**config.mk**
```make
export PLATFORM = asap7
export DESIGN_NAME = stopwatch_timer_ctrl
export DESIGN_NICKNAME = d
export VERILOG_FILES = /design/src/rtl/stopwatch_timer_ctrl_pkg.sv /design/src/rtl/stopwatch_timer_ctrl_btn_debounce.sv /design/src/rtl/stopwatch_timer_ctrl.sv
export SDC_FILE = /design/constraint.sdc
export NUM_CORES = 1
export LEC_CHECK = 0
export BUFFER_PORTS_ARGS = -buffer_cell BUFx2_ASAP7_75t_R
export CORE_ASPECT_RATIO = 0.75
export CORE_MARGIN = 1
export CORE_UTILIZATION = 40
export CORNER = BC
export CTS_CLUSTER_SIZE = 16
export DETAILED_ROUTE_END_ITERATION = 10
export GPL_TIMING_DRIVEN = 0
export MAX_ROUTING_LAYER = M5
export PLACE_DENSITY = 0.61
export SLEW_MARGIN = 20
export SYNTH_ARGS = -nofsm -noshare
export SYNTH_HDL_FRONTEND = slang
export SYNTH_HIERARCHICAL = 1
export SYNTH_MINIMUM_KEEP_SIZE = 0
export SYNTH_SLANG_ARGS = --single-unit
```
**constraint.sdc**
```tcl
# times in ps, capacitances in fF
create_clock -name clk -period 262 [get_ports clk]
set_input_delay 65.5 -clock clk [delete_from_list [all_inputs] [get_ports clk]]
set_output_delay 65.5 -clock clk [all_outputs]
set_load 5 [all_outputs]
```
**src/rtl/stopwatch_timer_ctrl_pkg.sv**
```systemverilog
`default_nettype none
// +----------------------------------------------------------------------+
// | stopwatch_pkg                                                        |
// | Shared FSM states, digit indices and digit limits for the controller.|
// | Revision: 1.0                                                        |
// +----------------------------------------------------------------------+
package stopwatch_pkg;

  typedef enum logic [2:0] {
    IDLE    = 3'd0,
    RUN     = 3'd1,
    PAUSE   = 3'd2,
    SET     = 3'd3,
    EXPIRED = 3'd4
  } state_t;

  localparam logic [1:0] DIG_MT = 2'd3;
  localparam logic [1:0] DIG_MO = 2'd2;
  localparam logic [1:0] DIG_ST = 2'd1;
  localparam logic [1:0] DIG_SO = 2'd0;

  localparam logic [3:0] DIGIT_MAX    = 4'd9;
  localparam logic [3:0] SEC_TENS_MAX = 4'd5;

  function automatic logic [3:0] digit_inc(input logic [3:0] d, input logic [3:0] max_v);
    return (d >= max_v) ? 4'd0 : d + 4'd1;
  endfunction

endpackage
`default_nettype wire

```
**src/rtl/stopwatch_timer_ctrl_btn_debounce.sv**
```systemverilog
`default_nettype none
// +----------------------------------------------------------------------+
// | btn_debounce                                                         |
// | 2-FF synchroniser, stability counter and one-cycle press pulse.      |
// | Revision: 1.0                                                        |
// +----------------------------------------------------------------------+
module btn_debounce #(
  parameter int DEB_CYCLES = 3
) (
  input  logic clk,
  input  logic rst,
  input  logic btn,
  output logic pulse
);

  localparam int CW = (DEB_CYCLES > 2) ? $clog2(DEB_CYCLES) : 1;
  localparam logic [CW-1:0] CNT_LAST = CW'(DEB_CYCLES - 2);

  logic          r_sync1;
  logic          r_sync2;
  logic          r_level;
  logic          r_level_d;
  logic [CW-1:0] r_cnt;

  // The cycle in which the new level is adopted counts as the last stable one,
  // so the change lands DEB_CYCLES-1 edges after the synchronised value moved.
  always_ff @(posedge clk or posedge rst) begin
    if (rst) begin
      r_sync1   <= 1'b0;
      r_sync2   <= 1'b0;
      r_level   <= 1'b0;
      r_level_d <= 1'b0;
      r_cnt     <= '0;
    end else begin
      r_sync1   <= btn;
      r_sync2   <= r_sync1;
      r_level_d <= r_level;
      if (r_sync2 == r_level) begin
        r_cnt <= '0;
      end else if (r_cnt == CNT_LAST) begin
        r_level <= r_sync2;
        r_cnt   <= '0;
      end else begin
        r_cnt <= r_cnt + 1'b1;
      end
    end
  end

  assign pulse = r_level & ~r_level_d;

endmodule
`default_nettype wire

```
**src/rtl/stopwatch_timer_ctrl.sv**
```systemverilog
`default_nettype none
// +----------------------------------------------------------------------+
// | stopwatch_timer_ctrl                                                 |
// | Button debouncing and IDLE/RUN/PAUSE/SET/EXPIRED front-panel FSM.    |
// | Revision: 1.0                                                        |
// +----------------------------------------------------------------------+
module stopwatch_timer_ctrl
  import stopwatch_pkg::*;
#(
  parameter int CLK_FREQ   = 100000000,
  parameter int DEB_CYCLES = CLK_FREQ / 100
) (
  input  logic       clk,
  input  logic       rst,
  input  logic       btn_ss,
  input  logic       btn_mode,
  input  logic       btn_clr,
  input  logic       btn_set,
  input  logic       btn_inc,
  input  logic       done,
  output logic       mode,
  output logic       start,
  output logic       load,
  output logic       clr_out,
  output logic [3:0] load_min_tens,
  output logic [3:0] load_min_ones,
  output logic [3:0] load_sec_tens,
  output logic [3:0] load_sec_ones,
  output logic [1:0] edit_digit,
  output logic       alarm
);

  localparam int BTN_CLR  = 0;
  localparam int BTN_SS   = 1;
  localparam int BTN_MODE = 2;
  localparam int BTN_SET  = 3;
  localparam int BTN_INC  = 4;

  logic [4:0] w_raw;
  logic [4:0] w_press;
  logic       w_clr, w_ss, w_mode, w_set, w_inc;
  logic       w_preset_zero;

  state_t     r_state;
  logic       r_mode, r_start, r_load, r_clr, r_alarm;
  logic [1:0] r_edit;
  logic [3:0] r_mt, r_mo, r_st, r_so;

  assign w_raw = {btn_inc, btn_set, btn_mode, btn_ss, btn_clr};

  for (genvar i = 0; i < 5; i++) begin : g_deb
    btn_debounce #(.DEB_CYCLES(DEB_CYCLES)) u_deb (
      .clk   (clk),
      .rst   (rst),
      .btn   (w_raw[i]),
      .pulse (w_press[i])
    );
  end

  // Single-winner arbitration: clr > ss > mode > set > inc.
  assign w_clr  = w_press[BTN_CLR];
  assign w_ss   = w_press[BTN_SS]   & ~w_press[BTN_CLR];
  assign w_mode = w_press[BTN_MODE] & ~|w_press[BTN_SS:BTN_CLR];
  assign w_set  = w_press[BTN_SET]  & ~|w_press[BTN_MODE:BTN_CLR];
  assign w_inc  = w_press[BTN_INC]  & ~|w_press[BTN_SET:BTN_CLR];

  assign w_preset_zero = ({r_mt, r_mo, r_st, r_so} == 16'd0);

  always_ff @(posedge clk or posedge rst) begin
    if (rst) begin
      r_state <= IDLE;
      r_mode  <= 1'b0;
      r_start <= 1'b0;
      r_load  <= 1'b0;
      r_clr   <= 1'b0;
      r_alarm <= 1'b0;
      r_edit  <= DIG_SO;
      r_mt    <= 4'd0;
      r_mo    <= 4'd0;
      r_st    <= 4'd0;
      r_so    <= 4'd0;
    end else begin
      r_load <= 1'b0;
      r_clr  <= 1'b0;
      case (r_state)
        IDLE: begin
          if (w_clr) begin
            r_load <= r_mode;
            r_clr  <= ~r_mode;
          end else if (w_ss) begin
            if (!(r_mode && w_preset_zero)) begin
              r_state <= RUN;
              r_start <= 1'b1;
            end
          end else if (w_mode) begin
            r_mode <= ~r_mode;
            r_clr  <= 1'b1;
          end else if (w_set && r_mode) begin
            r_state <= SET;
            r_edit  <= DIG_MT;
          end
        end
        RUN: begin
          if (done && r_mode) begin
            r_state <= EXPIRED;
            r_start <= 1'b0;
            r_alarm <= 1'b1;
          end else if (w_ss) begin
            r_state <= PAUSE;
            r_start <= 1'b0;
          end
        end
        PAUSE: begin
          if (w_clr) begin
            r_state <= IDLE;
            r_load  <= r_mode;
            r_clr   <= ~r_mode;
          end else if (w_ss) begin
            r_state <= RUN;
            r_start <= 1'b1;
          end
        end
        SET: begin
          if (w_clr) begin
            r_mt <= 4'd0;
            r_mo <= 4'd0;
            r_st <= 4'd0;
            r_so <= 4'd0;
          end else if (w_set) begin
            if (r_edit == DIG_SO) begin
              r_state <= IDLE;
              r_load  <= 1'b1;
            end else begin
              r_edit <= r_edit - 2'd1;
            end
          end else if (w_inc) begin
            case (r_edit)
              DIG_MT:  r_mt <= digit_inc(r_mt, DIGIT_MAX);
              DIG_MO:  r_mo <= digit_inc(r_mo, DIGIT_MAX);
              DIG_ST:  r_st <= digit_inc(r_st, SEC_TENS_MAX);
              default: r_so <= digit_inc(r_so, DIGIT_MAX);
            endcase
          end
        end
        EXPIRED: begin
          if (w_clr || w_ss) begin
            r_state <= IDLE;
            r_load  <= 1'b1;
            r_alarm <= 1'b0;
          end
        end
        default: begin
          r_state <= IDLE;
          r_start <= 1'b0;
          r_alarm <= 1'b0;
        end
      endcase
    end
  end

  assign mode          = r_mode;
  assign start         = r_start;
  assign load          = r_load;
  assign clr_out       = r_clr;
  assign alarm         = r_alarm;
  assign edit_digit    = r_edit;
  assign load_min_tens = r_mt;
  assign load_min_ones = r_mo;
  assign load_sec_tens = r_st;
  assign load_sec_ones = r_so;

endmodule
`default_nettype wire

```
# Word level (Yosys, flattened, before mapping)
# Cells that the tools add are included.
[totals] register_bits=146
[classes] eq_ne=38 magnitude_cmp=4 n_reduce_logical=36 n_addsub=10 mux=74 bitwise_logic=24
[op_table] operator="2-to-1 mux 20 bit" count=10
[op_table] operator="adder 20 x 1 -> 20 bit, second input constant" count=5
[op_table] operator="== test 20 bit, second input constant" count=5
[op_table] operator="2-to-1 mux 4 bit" count=20
[op_table] operator="2-to-1 mux 3 bit" count=13
[op_table] operator="inequality test 2 bit, second input constant" count=14
[op_table] operator="AND reduction 4 bit" count=5
[op_table] operator="2-to-1 mux 1 bit" count=18
[op_table] operator="adder 4 x 1 -> 4 bit, second input constant" count=4
[op_table] operator="zero test 16 bit" count=1
[op_table] operator="inverter 1 bit" count=15
[op_table] operator="case mux 3 bit (5 select lines)" count=1
[op_table] operator="2-to-1 mux 2 bit" count=7
[op_table] operator=">= comparator 4 bit, second input constant" count=3
[op_table] operator="inequality test 3 bit, second input constant" count=4
[op_table] operator="AND reduction 10 bit" count=1
[op_table] operator="AND reduction 2 bit" count=5
[op_table] operator="nonzero test 2 bit" count=5
[op_table] operator="bitwise AND 1 bit" count=9
[op_table] operator="OR reduction 3 bit" count=3
[op_table] operator="AND reduction 8 bit" count=1
[op_table] operator="AND reduction 7 bit" count=1
[op_table] operator="== test 3 x 2 -> 1 bit, second input constant" count=2
[op_table] operator="case mux 1 bit (3 select lines)" count=2
[op_table] operator="other kinds (20)" count=32

# Logic depth before layout (Yosys ltp)
# Gate-level depths: netlist of run 1.
[logic_depth] depth_word=11 mapped_depth=9 mapped_depth_nobuf=8

# Cells and area by module
# The synthesis of run 1 kept the hierarchy.
[by_module_without_submodules] mod="btn_debounce" cells_each=131 area_each_um2=19.114 n_inst=5
[by_module_without_submodules] mod="stopwatch_timer_ctrl" cells_each=192 area_each_um2=24.203 n_inst=1

# Least setup slack after synthesis of run 1
# No wires, ideal clock.
[synth_path] path_type="register to register" from="register g_deb[0].u_deb.r_level" to="register r_state[0]" path_slack_ps=35.4 n_path_buf=1 arrival_time_ps=212.0 synth_period_minus_slack_ps=226.6 path_stages_with_launch=10 cell_sequence="DFFASRHQNx1 -> INVx1 -> AND2x2 -> BUFx3 -> NOR2x1 -> AO21x1 -> AO32x1 -> OR5x1 -> NAND2x1 -> OA21x2"
[synth_between] elab_chain_len=7
[synth_rtl] element="from (decl)" line="stopwatch_timer_ctrl_btn_debounce.sv:21" text="logic r_level;"
[synth_rtl] element="from (signal assigned)" line="stopwatch_timer_ctrl_btn_debounce.sv:41" text="r_level <= r_sync2;"
[synth_rtl] element="bitwise AND 1 bit (*)" line="stopwatch_timer_ctrl_btn_debounce.sv:49" text="assign pulse = r_level & ~r_level_d;"
[synth_rtl] element="via w_clr" line="stopwatch_timer_ctrl.sv:41" text="logic w_clr, w_ss, w_mode, w_set, w_inc;"
[synth_rtl] element="OR reduction 3 bit" line="stopwatch_timer_ctrl.sv:64" text="assign w_set = w_press[BTN_SET] & ~|w_press[BTN_MODE:BTN_CLR];"
[synth_rtl] element="zero test 1 bit" line="stopwatch_timer_ctrl.sv:64"
[synth_rtl] element="bitwise AND 1 bit" line="stopwatch_timer_ctrl.sv:64"
[synth_rtl] element="logical AND 1 bit" line="stopwatch_timer_ctrl.sv:98" text="end else if (w_set && r_mode) begin"
[synth_rtl] element="inequality test 3 bit (no source line)"
[synth_rtl] element="AND reduction 10 bit (no source line)"
[synth_rtl] element="to (signal assigned)" line="stopwatch_timer_ctrl.sv:71" text="r_state <= IDLE;"
[synth_rtl] element="to (signal assigned)" line="stopwatch_timer_ctrl.sv:99" text="r_state <= SET;"
[synth_rtl] element="to (signal assigned)" line="stopwatch_timer_ctrl.sv:105" text="r_state <= EXPIRED;"
[synth_rtl] element="to (decl)" line="stopwatch_timer_ctrl.sv:44" text="state_t r_state;"
# Mark *: on every way through the listed nets, which the timed path passes. The rest lies on a longest branch. The select of a mux whose other input is x is not followed.
# A chain may end at the register's enable or synchronous reset.

# Worst setup path in the final report of run 1
# Ends and elaborated chain as after synthesis.

==> flow_summary_export.csv, run 1 <==
group,metric,value,unit
status,status,"finished clean",
worst_hold_path,worstHoldStart,"btn_inc",
critical_path,critPathLaunchType,"flip-flop",
run,cap_violations,0,
yosys,synth_top_area_cell,"DFFASRHQNx1",
floorplanning,die_area,373,um^2
detailed_routing,firstDrtPassIters,4,
yosys,ys_ff_latch,145,
yosys,syn_inst,847,
place,gp_congestion,0.591,
critical_path,crit_arrival,296,ps
floorplanning,io_pins,31,
power_and_ir_drop,ir_drop,4.82,mV
timing,setup_viol,0,
detailed_routing,avgViaCountPerCell,7.13,
grt,grt_max_degree,26,
floorplanning,initial_utilization,40.5,%
clocking,path_clk_slew,15,ps
yosys,yosys_warnings,37,
detailed_routing,post_drt_wl_per_cell,1.90,um
layout,drive_above_1_share,25.4,%
floorplanning,die_x,22.0,um
floorplanning,fp-row-count,55,
detailed_routing,drt_first_iter_violations,224,
detailed_routing,ant_nets,0,
critical_path,critPathMaxFanout,10,
critical_path,r2r_end,"r_state[0]",
timing,slew_headroom,48.1,%
clocking,clock-sinks,145,
critical_path,rrSetupSlack,15,ps
grt,grt_pass1_wl,3580,um
worst_hold_path,whs_path_depth,2,
layout,antenna_cells,0,
yosys,syn-cell-area,120,um^2
layout,final_cell_mix,"DFFASRHQNx1 (145), TIEHIx1 (145), INVx1 (122)",
timing,rsz0062_at_grt,"no",
yosys,synth_cell_type_count,38,
clocking,clock_latency,65,ps
yosys,synth.top_cells.by_area,"DFFASRHQNx1 (46%), AND3x1 (4.6%), INVx1 (4.5%)",
critical_path,endpoint_kind,"flip-flop",
detailed_routing,drc,0,
timing,worst_pin_slew,166,ps
yosys,yosysSeqAreaShare,45.9,%
detailed_routing,vias,8282,
worst_hold_path,holdPathEnd,"g_deb[4].u_deb/r_sync1",
clocking,cts_made_buffers,17,
timing,post-route-period-util,94.1,%
place,port_buffers,29,
clocking,cts_tree,"done",
timing,min_period,247,ps
timing,setup_tns,0,ps
worst_hold_path,hold_class,"input port to flip-flop",
yosys,synth_top_area_share,45.9,%
clocking,cts-root-buf,"BUFx4",
layout,nets,1047,
floorplanning,core_area,296,um^2
power_and_ir_drop,leakage,68.0,nW
critical_path,worst_r2r_path_depth,9,
power_and_ir_drop,power,1.39,mW
layout,syn_to_final_growth,14.1,%
critical_path,crit_type,"flip-flop to flip-flop",
floorplanning,die_h,17.0,um
clocking,htreeDepth,4,
power_and_ir_drop,power.density,10200,nW/um^2
grt,grt_overflow_total,0,
timing,fin_skew,5.85,ps
yosys,avgSynthCellArea,0.141,um^2
place,hpwlAfterDp,1550,um
timing,finalHoldViolCount,0,
timing,fmax,4060,MHz
critical_path,crit_required,312,ps
timing,finalMaxSlewViolations,0,
clocking,cts.path.max_buffers,2,
detailed_routing,routed_wl,2210,um
critical_path,r2r_start,"g_deb[0].u_deb/r_level",
grt,grt.total_usage,9.53,%
grt,first_global_vias,7251,
metrics by stage:
step | instances | cell area (um^2) | hold slack (ps) | utilization, % | setup WS, ps
4_1_cts | 1162 | 137 | 8.48 | 46.2 | 15.0
5_1_grt | 1162 | 137 | 4.84 | 46.2 | 7.71
6_report | 1162 | 137 | 9.00 | 46.2 | 15.5
3_5_place_dp | 1125 | 131 | 31.1 | 44.3 | 20.2
2_1_floorplan | 986 | 126 | 30.8 | - | 35.4
3_3_place_gp | 1125 | 131 | 31.2 | 44.3 | 19.2
power by group:
group | switching, mW | leakage [nW] | internal [mW] | total [mW]
combinational | 0.0717 | 48.9 | 0.0312 | 0.103
sequential | 0.00653 | 14.7 | 0.487 | 0.493
clock | 0.376 | 4.37 | 0.418 | 0.794
total | 0.454 | 68.0 | 0.936 | 1.39
worst max-delay path by stage:
| stage | slack [ps] | start | cells after the start | to |
|---|---|---|---|---|
| final | 15 | g_deb[0].u_deb/r_level | 9 | r_state[0] |
| after global routing | 8 | g_deb[0].u_deb/r_level | 9 | r_state[0] |
| after CTS | 15 | g_deb[0].u_deb/r_level | 9 | r_state[1] |
| after detailed placement | 20 | g_deb[0].u_deb/r_level | 9 | r_state[0] |
| after global placement | 19 | g_deb[0].u_deb/r_level | 9 | r_state[1] |
| after floorplan | 35 | g_deb[0].u_deb/r_level | 9 | r_state[0] |
synthesized netlist by cell type, drive strengths merged:
cell       count
OR4           57
OR5            8
AND4          63
NOR2          26
OA21          19
TIELO          1
OA22           1
AO32           6
NOR3           5
NAND2         52
OAI22          1
AND3          63
BUF           48
INV          122
OA211          8
AND2          28
AO21          34
OR2           18
XOR2          10
OAI21         16
AOI21         11
AO33           1
AO31          15
TIEHI          6
AOI22          1
XNOR2         11
DFFASRHQN    145
OR3           58
AND5          13
cells by family after synthesis:
| kind of cell | count (synthesis) | share of synthesized area (%) |
|---|---|---|
| DFF | 145 | 45.9 |
| and+or+nand+nor | 391 | 31.6 |
| AOI/OAI and AO/OA | 113 | 11.5 |
| other | 7 | 0.256 |
| buffers and inverters | 170 | 7.97 |
| xor gates and xnor gates | 21 | 2.81 |
worst max-delay path: stages, from the launching register on:
cell,delay (ps)
DFFASRHQNx1,51
INVx1,14
AND2x2,17
BUFx3,19
NOR2x1,24
AO21x1,20
AO32x1,23
OR5x1,36
NAND2x1,11
OA21x2,16
cell type report:
type / instances / area, um^2
inverters: 122 / 5.34
fillers: 1565 / 159
plain buffers: 48 / 4.21
clock buffers: 19 / 3.62
repair buffers: 34 / 2.48
multi-input cells: 525 / 55.0
well taps: 110 / 3.21
flip-flops and latches: 145 / 55.0
clock inverters: 13 / 1.46
tie cells: 146 / 6.39
state kept, by name (all words and copies together) (netlist names), 2 cells and up:
signal,flops
load_min_tens,4
edit_digit,2
load_min_ones,4
g_deb.u_deb/r_sync2,5
load_sec_ones,4
g_deb.u_deb/r_cnt,100
load_sec_tens,3
g_deb.u_deb/r_level_d,5
r_state,3
g_deb.u_deb/r_sync1,5
g_deb.u_deb/r_level,5
metal layers:
layer / global-route usage (%) / vias to the layer above / wire [um] / part of all wire, %
M7: - / - / 0 / 0
M6: - / 0 / 0 / 0
M5: 1.82 / 0 / 38 / 1.7
M4: 1.77 / 27 / 153 / 6.9
M3: 12.6 / 325 / 967 / 44
M2: 20.0 / 4734 / 1050 / 47
M1: - / 3196 / - / -
timing repair:
item                      CTS  global route
resized for setup           0             0
hold buffers                5             0
hold endpoints to repair    5             0
setup buffers               0             0
Note: power is estimated with default switching activity, not from simulation.
==> run 2: changes to the inputs <==
- GPL_TIMING_DRIVEN: 0 -> not set
==> run 2 against run 1 <==
  * Register-to-register slack better by 15 ps
  * Worst setup slack improved by 9.8 ps
  * First-iteration DRC count rose by 5.8%
  * Utilization down 0.67 points
  * Maximum frequency increased by 4.2%
  * Clock power rose by 5.3%
  * Routed wire length decreased by 3.5%
  * Sequential power increased by 1%
  * Flip-flop and latch count unchanged
  * Die area is the same
  * Combinational power fell by 15%
  * Critical endpoint is now mode
  * Largest cell class unchanged
==> flow_summary_export.csv, run 2 (synthesis results as in run 1) <==
group,metric,value,unit
status,status,"finished clean",
critical_path,cpPeakStageDelay,53,ps
place,port_buffers,29,
timing,finalHoldViolCount,0,
clocking,clock_latency,64,ps
grt,first_global_vias,7241,
place,dpl.cell_count,1099,
clocking,path_clk_slew,15,ps
critical_path,crit_family,"buffers and inverters",
clocking,cts-root-buf,"BUFx4",
worst_hold_path,hold_class,"input port to flip-flop",
layout,largest_reg_flops,100,
floorplanning,die_h,17.0,um
critical_path,crit_arrival,171,ps
layout,antenna_cells,0,
critical_path,crit_type,"flip-flop to output port",
grt,grt_pass1_wl,3520,um
grt,grt.total_usage,9.25,%
timing,slew_headroom,48.5,%
clocking,postCtsHoldBufs,5,
power_and_ir_drop,leakage,66.0,nW
detailed_routing,post_drt_wl_per_cell,1.87,um
layout,final_cells,1136,
layout,nets,1021,
floorplanning,io_pins,31,
critical_path,path_buf_inv,2,
timing,fin_skew,4.73,ps
floorplanning,fp-row-count,55,
timing,hold_slack,11.2,ps
power_and_ir_drop,power.density,10600,nW/um^2
timing,finalMaxSlewViolations,0,
timing,min_period,237,ps
critical_path,critPathMaxFanout,7,
clocking,cts_tree,"done",
layout,syn_to_final_growth,12.4,%
detailed_routing,drt_first_iter_violations,237,
place,gp_congestion,0.604,
layout,final_cell_mix,"DFFASRHQNx1 (145), TIEHIx1 (145), INVx1 (122)",
clocking,htreeDepth,4,
detailed_routing,ant_nets,0,
detailed_routing,vias,8208,
detailed_routing,avgViaCountPerCell,7.23,
critical_path,critPathLaunchType,"flip-flop",
floorplanning,die_area,373,um^2
timing,post-route-period-util,90.3,%
clocking,postCtsSetupBuffers,0,
critical_path,cp_slowest_cell,"DFFASRHQNx1",
place,place_area,129,um^2
timing,fmax,4220,MHz
clocking,post_cts_resize_count,0,
grt,grt_max_degree,26,
place,hpwlAfterDp,1470,um
timing,worst_pin_slew,165,ps
detailed_routing,firstDrtPassIters,4,
clocking,cts_made_buffers,17,
layout,fin_util,45.5,%
grt,grt_overflow_total,0,
run,cap_violations,0,
clocking,clock-sinks,145,
critical_path,crit_chain,"INVx1 > BUFx2",
floorplanning,core_area,296,um^2
critical_path,crit_required,197,ps
detailed_routing,routed_wl,2130,um
timing,setup_tns,0,ps
floorplanning,initial_utilization,40.5,%
critical_path,endpoint_kind,"output port",
timing,setup_viol,0,
layout,drive_above_1_share,23.5,%
clocking,cts.path.max_buffers,2,
detailed_routing,drc,0,
layout,top_register,"g_deb.u_deb/r_cnt",
layout,finalInstanceArea,135,um^2
timing,rsz0062_at_grt,"no",
floorplanning,die_x,22.0,um
power_and_ir_drop,ir_drop,6.28,mV
[run 2: cell types whose count changed in the layout (fill, tap and decap cells not counted), sizes merged]
cell and delta:
INV -1, BUF -25
[run 2: final timing paths]
check / slack, ps / startpoint / endpoint / depth (start not counted)
worst min-delay path: 11 / btn_mode / g_deb[2].u_deb/r_sync1 / 2
worst min register to register: 30 / g_deb[0].u_deb/r_sync1 / g_deb[0].u_deb/r_sync2 / 1
max in group asynchronous: 178 / rst / load_min_ones[2] / 2
worst max-delay path: 25 / mode / mode / 2
worst max register to register: 30 / g_deb[1].u_deb/r_level / r_state[1] / 8
min in group asynchronous: 46 / rst / g_deb[4].u_deb/r_cnt[18] / 2
[run 2: metrics by stage]
step	setup slack [ps]	total power, mW
2_1_floorplan	35.4	0.593
3_3_place_gp	39.4	0.597
3_5_place_dp	35.7	0.597
4_1_cts	21.5	1.44
5_1_grt	14.7	1.47
6_report	25.3	1.42
[run 2: worst register-to-register path: stages, from the launching register on]
cell         delay, ps
DFFASRHQNx1         50
INVx1               13
AND2x2              21
INVx1               13
OA211x2             27
OA22x2              19
OR5x1               43
NAND2x1             12
OA21x2              18
[run 2: area by class of cell]
cell class                      instances  area, um^2
Multi-Input combinational cell        525        55.0
Sequential cell                       145        55.0
Tie cell                              146        6.39
Clock buffer                           20        4.01
Clock inverter                         12        1.36
Inverter                              122        5.34
Tap cell                              110        3.21
Timing Repair Buffer                   56        4.40
Fill cell                            1495         161
[run 2: where the power goes]
part	internal (mW)	leakage, nW	total, mW	switching [mW]
clock network	0.460	4.71	0.836	0.375
registers	0.487	14.7	0.500	0.0130
logic	0.0247	46.5	0.0879	0.0632
[run 2: layer usage]
layer	part of all wire (%)	GRT usage, %	up-vias	wire length, um
M1	-	-	3144	-
M2	49	20.0	4709	1040
M3	43	12.0	324	922
M4	6.4	1.68	31	137
M5	1.6	1.47	0	33
M6	0	-	0	0
M7	0	-	-	0
==> run 3: changes to the inputs <==
- SETUP_SLACK_MARGIN: not set -> 50.0
- clock period: 262 -> 260 ps (I/O delays scaled with it)
==> run 3 against run 2 <==
  * Register-to-register slack gained 16 ps
  * Clock skew grew 1.1 ps
  * Power shrank 0.73%
  * Routed wire length grew 3.2%
  * First-iteration DRC count shrank 5.9%
  * Utilization grew 1.9 points
  * Non-clock buffer count grew 54
  * Final area grew 4.1%
  * Die area is the same
  * Via count grew 4.6%
  * Clock power shrank 2.6%
  * Count of clock-buffer cells in the layout shrank 1
  * Critical path type is now flip-flop to flip-flop
==> flow_summary_export.csv, run 3 (synthesis results as in run 1) <==
group,metric,value,unit
critical_path,worst_r2r_path_depth,8,
power_and_ir_drop,leakage,74.9,nW
detailed_routing,vias,8589,
critical_path,critPathLaunchType,"flip-flop",
clocking,cts.path.max_buffers,2,
layout,drive_above_1_share,28.9,%
critical_path,crit_arrival,261,ps
layout,syn_to_final_growth,17.0,%
clocking,cts_tree,"done",
layout,final_cell_mix,"DFFASRHQNx1 (145), TIEHIx1 (145), INVx1 (109)",
timing,finalMaxSlewViolations,0,
clocking,cts-root-buf,"BUFx4",
layout,nets,1076,
critical_path,critPathMaxFanout,4,
layout,finalInstanceArea,140,um^2
layout,largest_reg_flops,100,
detailed_routing,firstDrtPassIters,3,
status,status,"finished clean",
timing,fin_skew,5.86,ps
clocking,clock_latency,64,ps
floorplanning,die_x,22.0,um
power_and_ir_drop,power.density,10100,nW/um^2
floorplanning,die_area,373,um^2
grt,grt_max_degree,25,
timing,setup_tns,0,ps
grt,grt_overflow_total,0,
place,port_buffers,29,
timing,worst_pin_slew,157,ps
detailed_routing,ant_nets,0,
run,cap_violations,0,
timing,fmax,4680,MHz
clocking,htreeDepth,4,
worst_hold_path,whs_path_depth,2,
detailed_routing,drc,0,
timing,post-route-period-util,82.2,%
clocking,cts_made_buffers,17,
timing,setup_viol,0,
grt,first_global_vias,7354,
timing,slew_headroom,51.1,%
floorplanning,core_area,296,um^2
grt,grt.total_usage,9.35,%
floorplanning,die_h,17.0,um
clocking,path_clk_slew,14,ps
floorplanning,io_pins,31,
critical_path,crit_required,307,ps
floorplanning,fp-row-count,55,
timing,min_period,214,ps
critical_path,endpoint_kind,"flip-flop",
layout,fin_util,47.4,%
place,place_area,129,um^2
timing,hold_slack,10.6,ps
detailed_routing,post_drt_wl_per_cell,1.85,um
timing,finalHoldViolCount,0,
grt,grt_pass1_wl,3560,um
timing,rsz0062_at_grt,"yes",
critical_path,crit_type,"flip-flop to flip-flop",
layout,antenna_cells,0,
place,hpwlAfterDp,1490,um
clocking,clock-sinks,145,
detailed_routing,avgViaCountPerCell,7.21,
place,gp_congestion,0.601,
power_and_ir_drop,ir_drop,6.32,mV
worst_hold_path,hold_class,"input port to flip-flop",
floorplanning,initial_utilization,40.5,%
detailed_routing,routed_wl,2200,um
layout,top_register,"g_deb.u_deb/r_cnt",
detailed_routing,drt_first_iter_violations,223,
## run 3: cell types whose count changed in the layout (fill, tap and decap cells not counted), moves of 2 or more
cell | previous run | this run
INVx1 | 122 | 109
BUFx2 | 34 | 20
AND2x2 | 26 | 24
INVx5 | 7 | 5
BUFx6f | 0 | 4
OR4x2 | 16 | 19
BUFx3 | 22 | 86
INVx2 | 0 | 12
INVx3 | 2 | 5
OR4x1 | 41 | 39
AND2x4 | 2 | 4
## run 3: final cells by class
type	count	area (um^2)
multi-input cells	526	55.3
well taps	110	3.21
clock buffers	19	3.78
tie cells	146	6.39
inverters	122	5.54
clock inverters	13	1.41
repair buffers	110	9.56
flip-flops and latches	145	55.0
fillers	1519	156
## run 3: path summary, 6_finish.rpt
path / from / end / slack, ps
setup / recovery: g_deb[1].u_deb/r_level / r_state[0] / 46
hold / removal: btn_clr / g_deb[0].u_deb/r_sync1 / 11
setup reg to reg: g_deb[1].u_deb/r_level / r_state[0] / 46
hold reg to reg: g_deb[4].u_deb/r_sync1 / g_deb[4].u_deb/r_sync2 / 28
max in group asynchronous: rst / load_sec_ones[0] / 177
min in group asynchronous: rst / alarm / 23
## run 3: critical path: stages (launching register included)
cell and delay (ps):
DFFASRHQNx1 44, INVx1 13, AND2x4 20, INVx3 7
OA211x2 25, AO32x1 23, OR5x1 36, NAND2x1 14
OA21x2 17
## run 3: layer usage
metal / vias up / GRT usage, % / wire length, um
M2: 4928 / 20.4 / 1060
M6: 0 / - / 0
M1: 3257 / - / -
M7: - / - / 0
M3: 380 / 12.0 / 951
M5: 0 / 1.38 / 29
M4: 24 / 1.76 / 155
## run 3: timing repair
| action | CTS | global route |
|---|---|---|
| gates resized for setup | 10 | 25 |
| hold buffers | 5 | 0 |
| endpoints found under the hold margin | 5 | 0 |
| setup buffers | 30 | 23 |
| endpoints found under the setup margin | 38 | 41 |
| pin swaps | 4 | 11 |
| gates cloned | 0 | 1 |
## run 3: stage by stage
| step | total power, mW | std cells | setup slack, ps |
|---|---|---|---|
| floorplan | 0.597 | 986 | 42.7 |
| global placement | 0.601 | 1100 | 33.8 |
| detailed placement | 0.602 | 1100 | 32.0 |
| CTS | 1.42 | 1167 | 43.0 |
| global route | 1.46 | 1191 | 41.2 |
| finish | 1.41 | 1191 | 46.4 |
## run 3: report_power, final
group | leakage (nW) | total (mW) | switching (mW) | internal (mW)
clock | 4.50 | 0.814 | 0.374 | 0.440
combinational | 55.7 | 0.0962 | 0.0660 | 0.0301
sequential | 14.7 | 0.502 | 0.0119 | 0.491
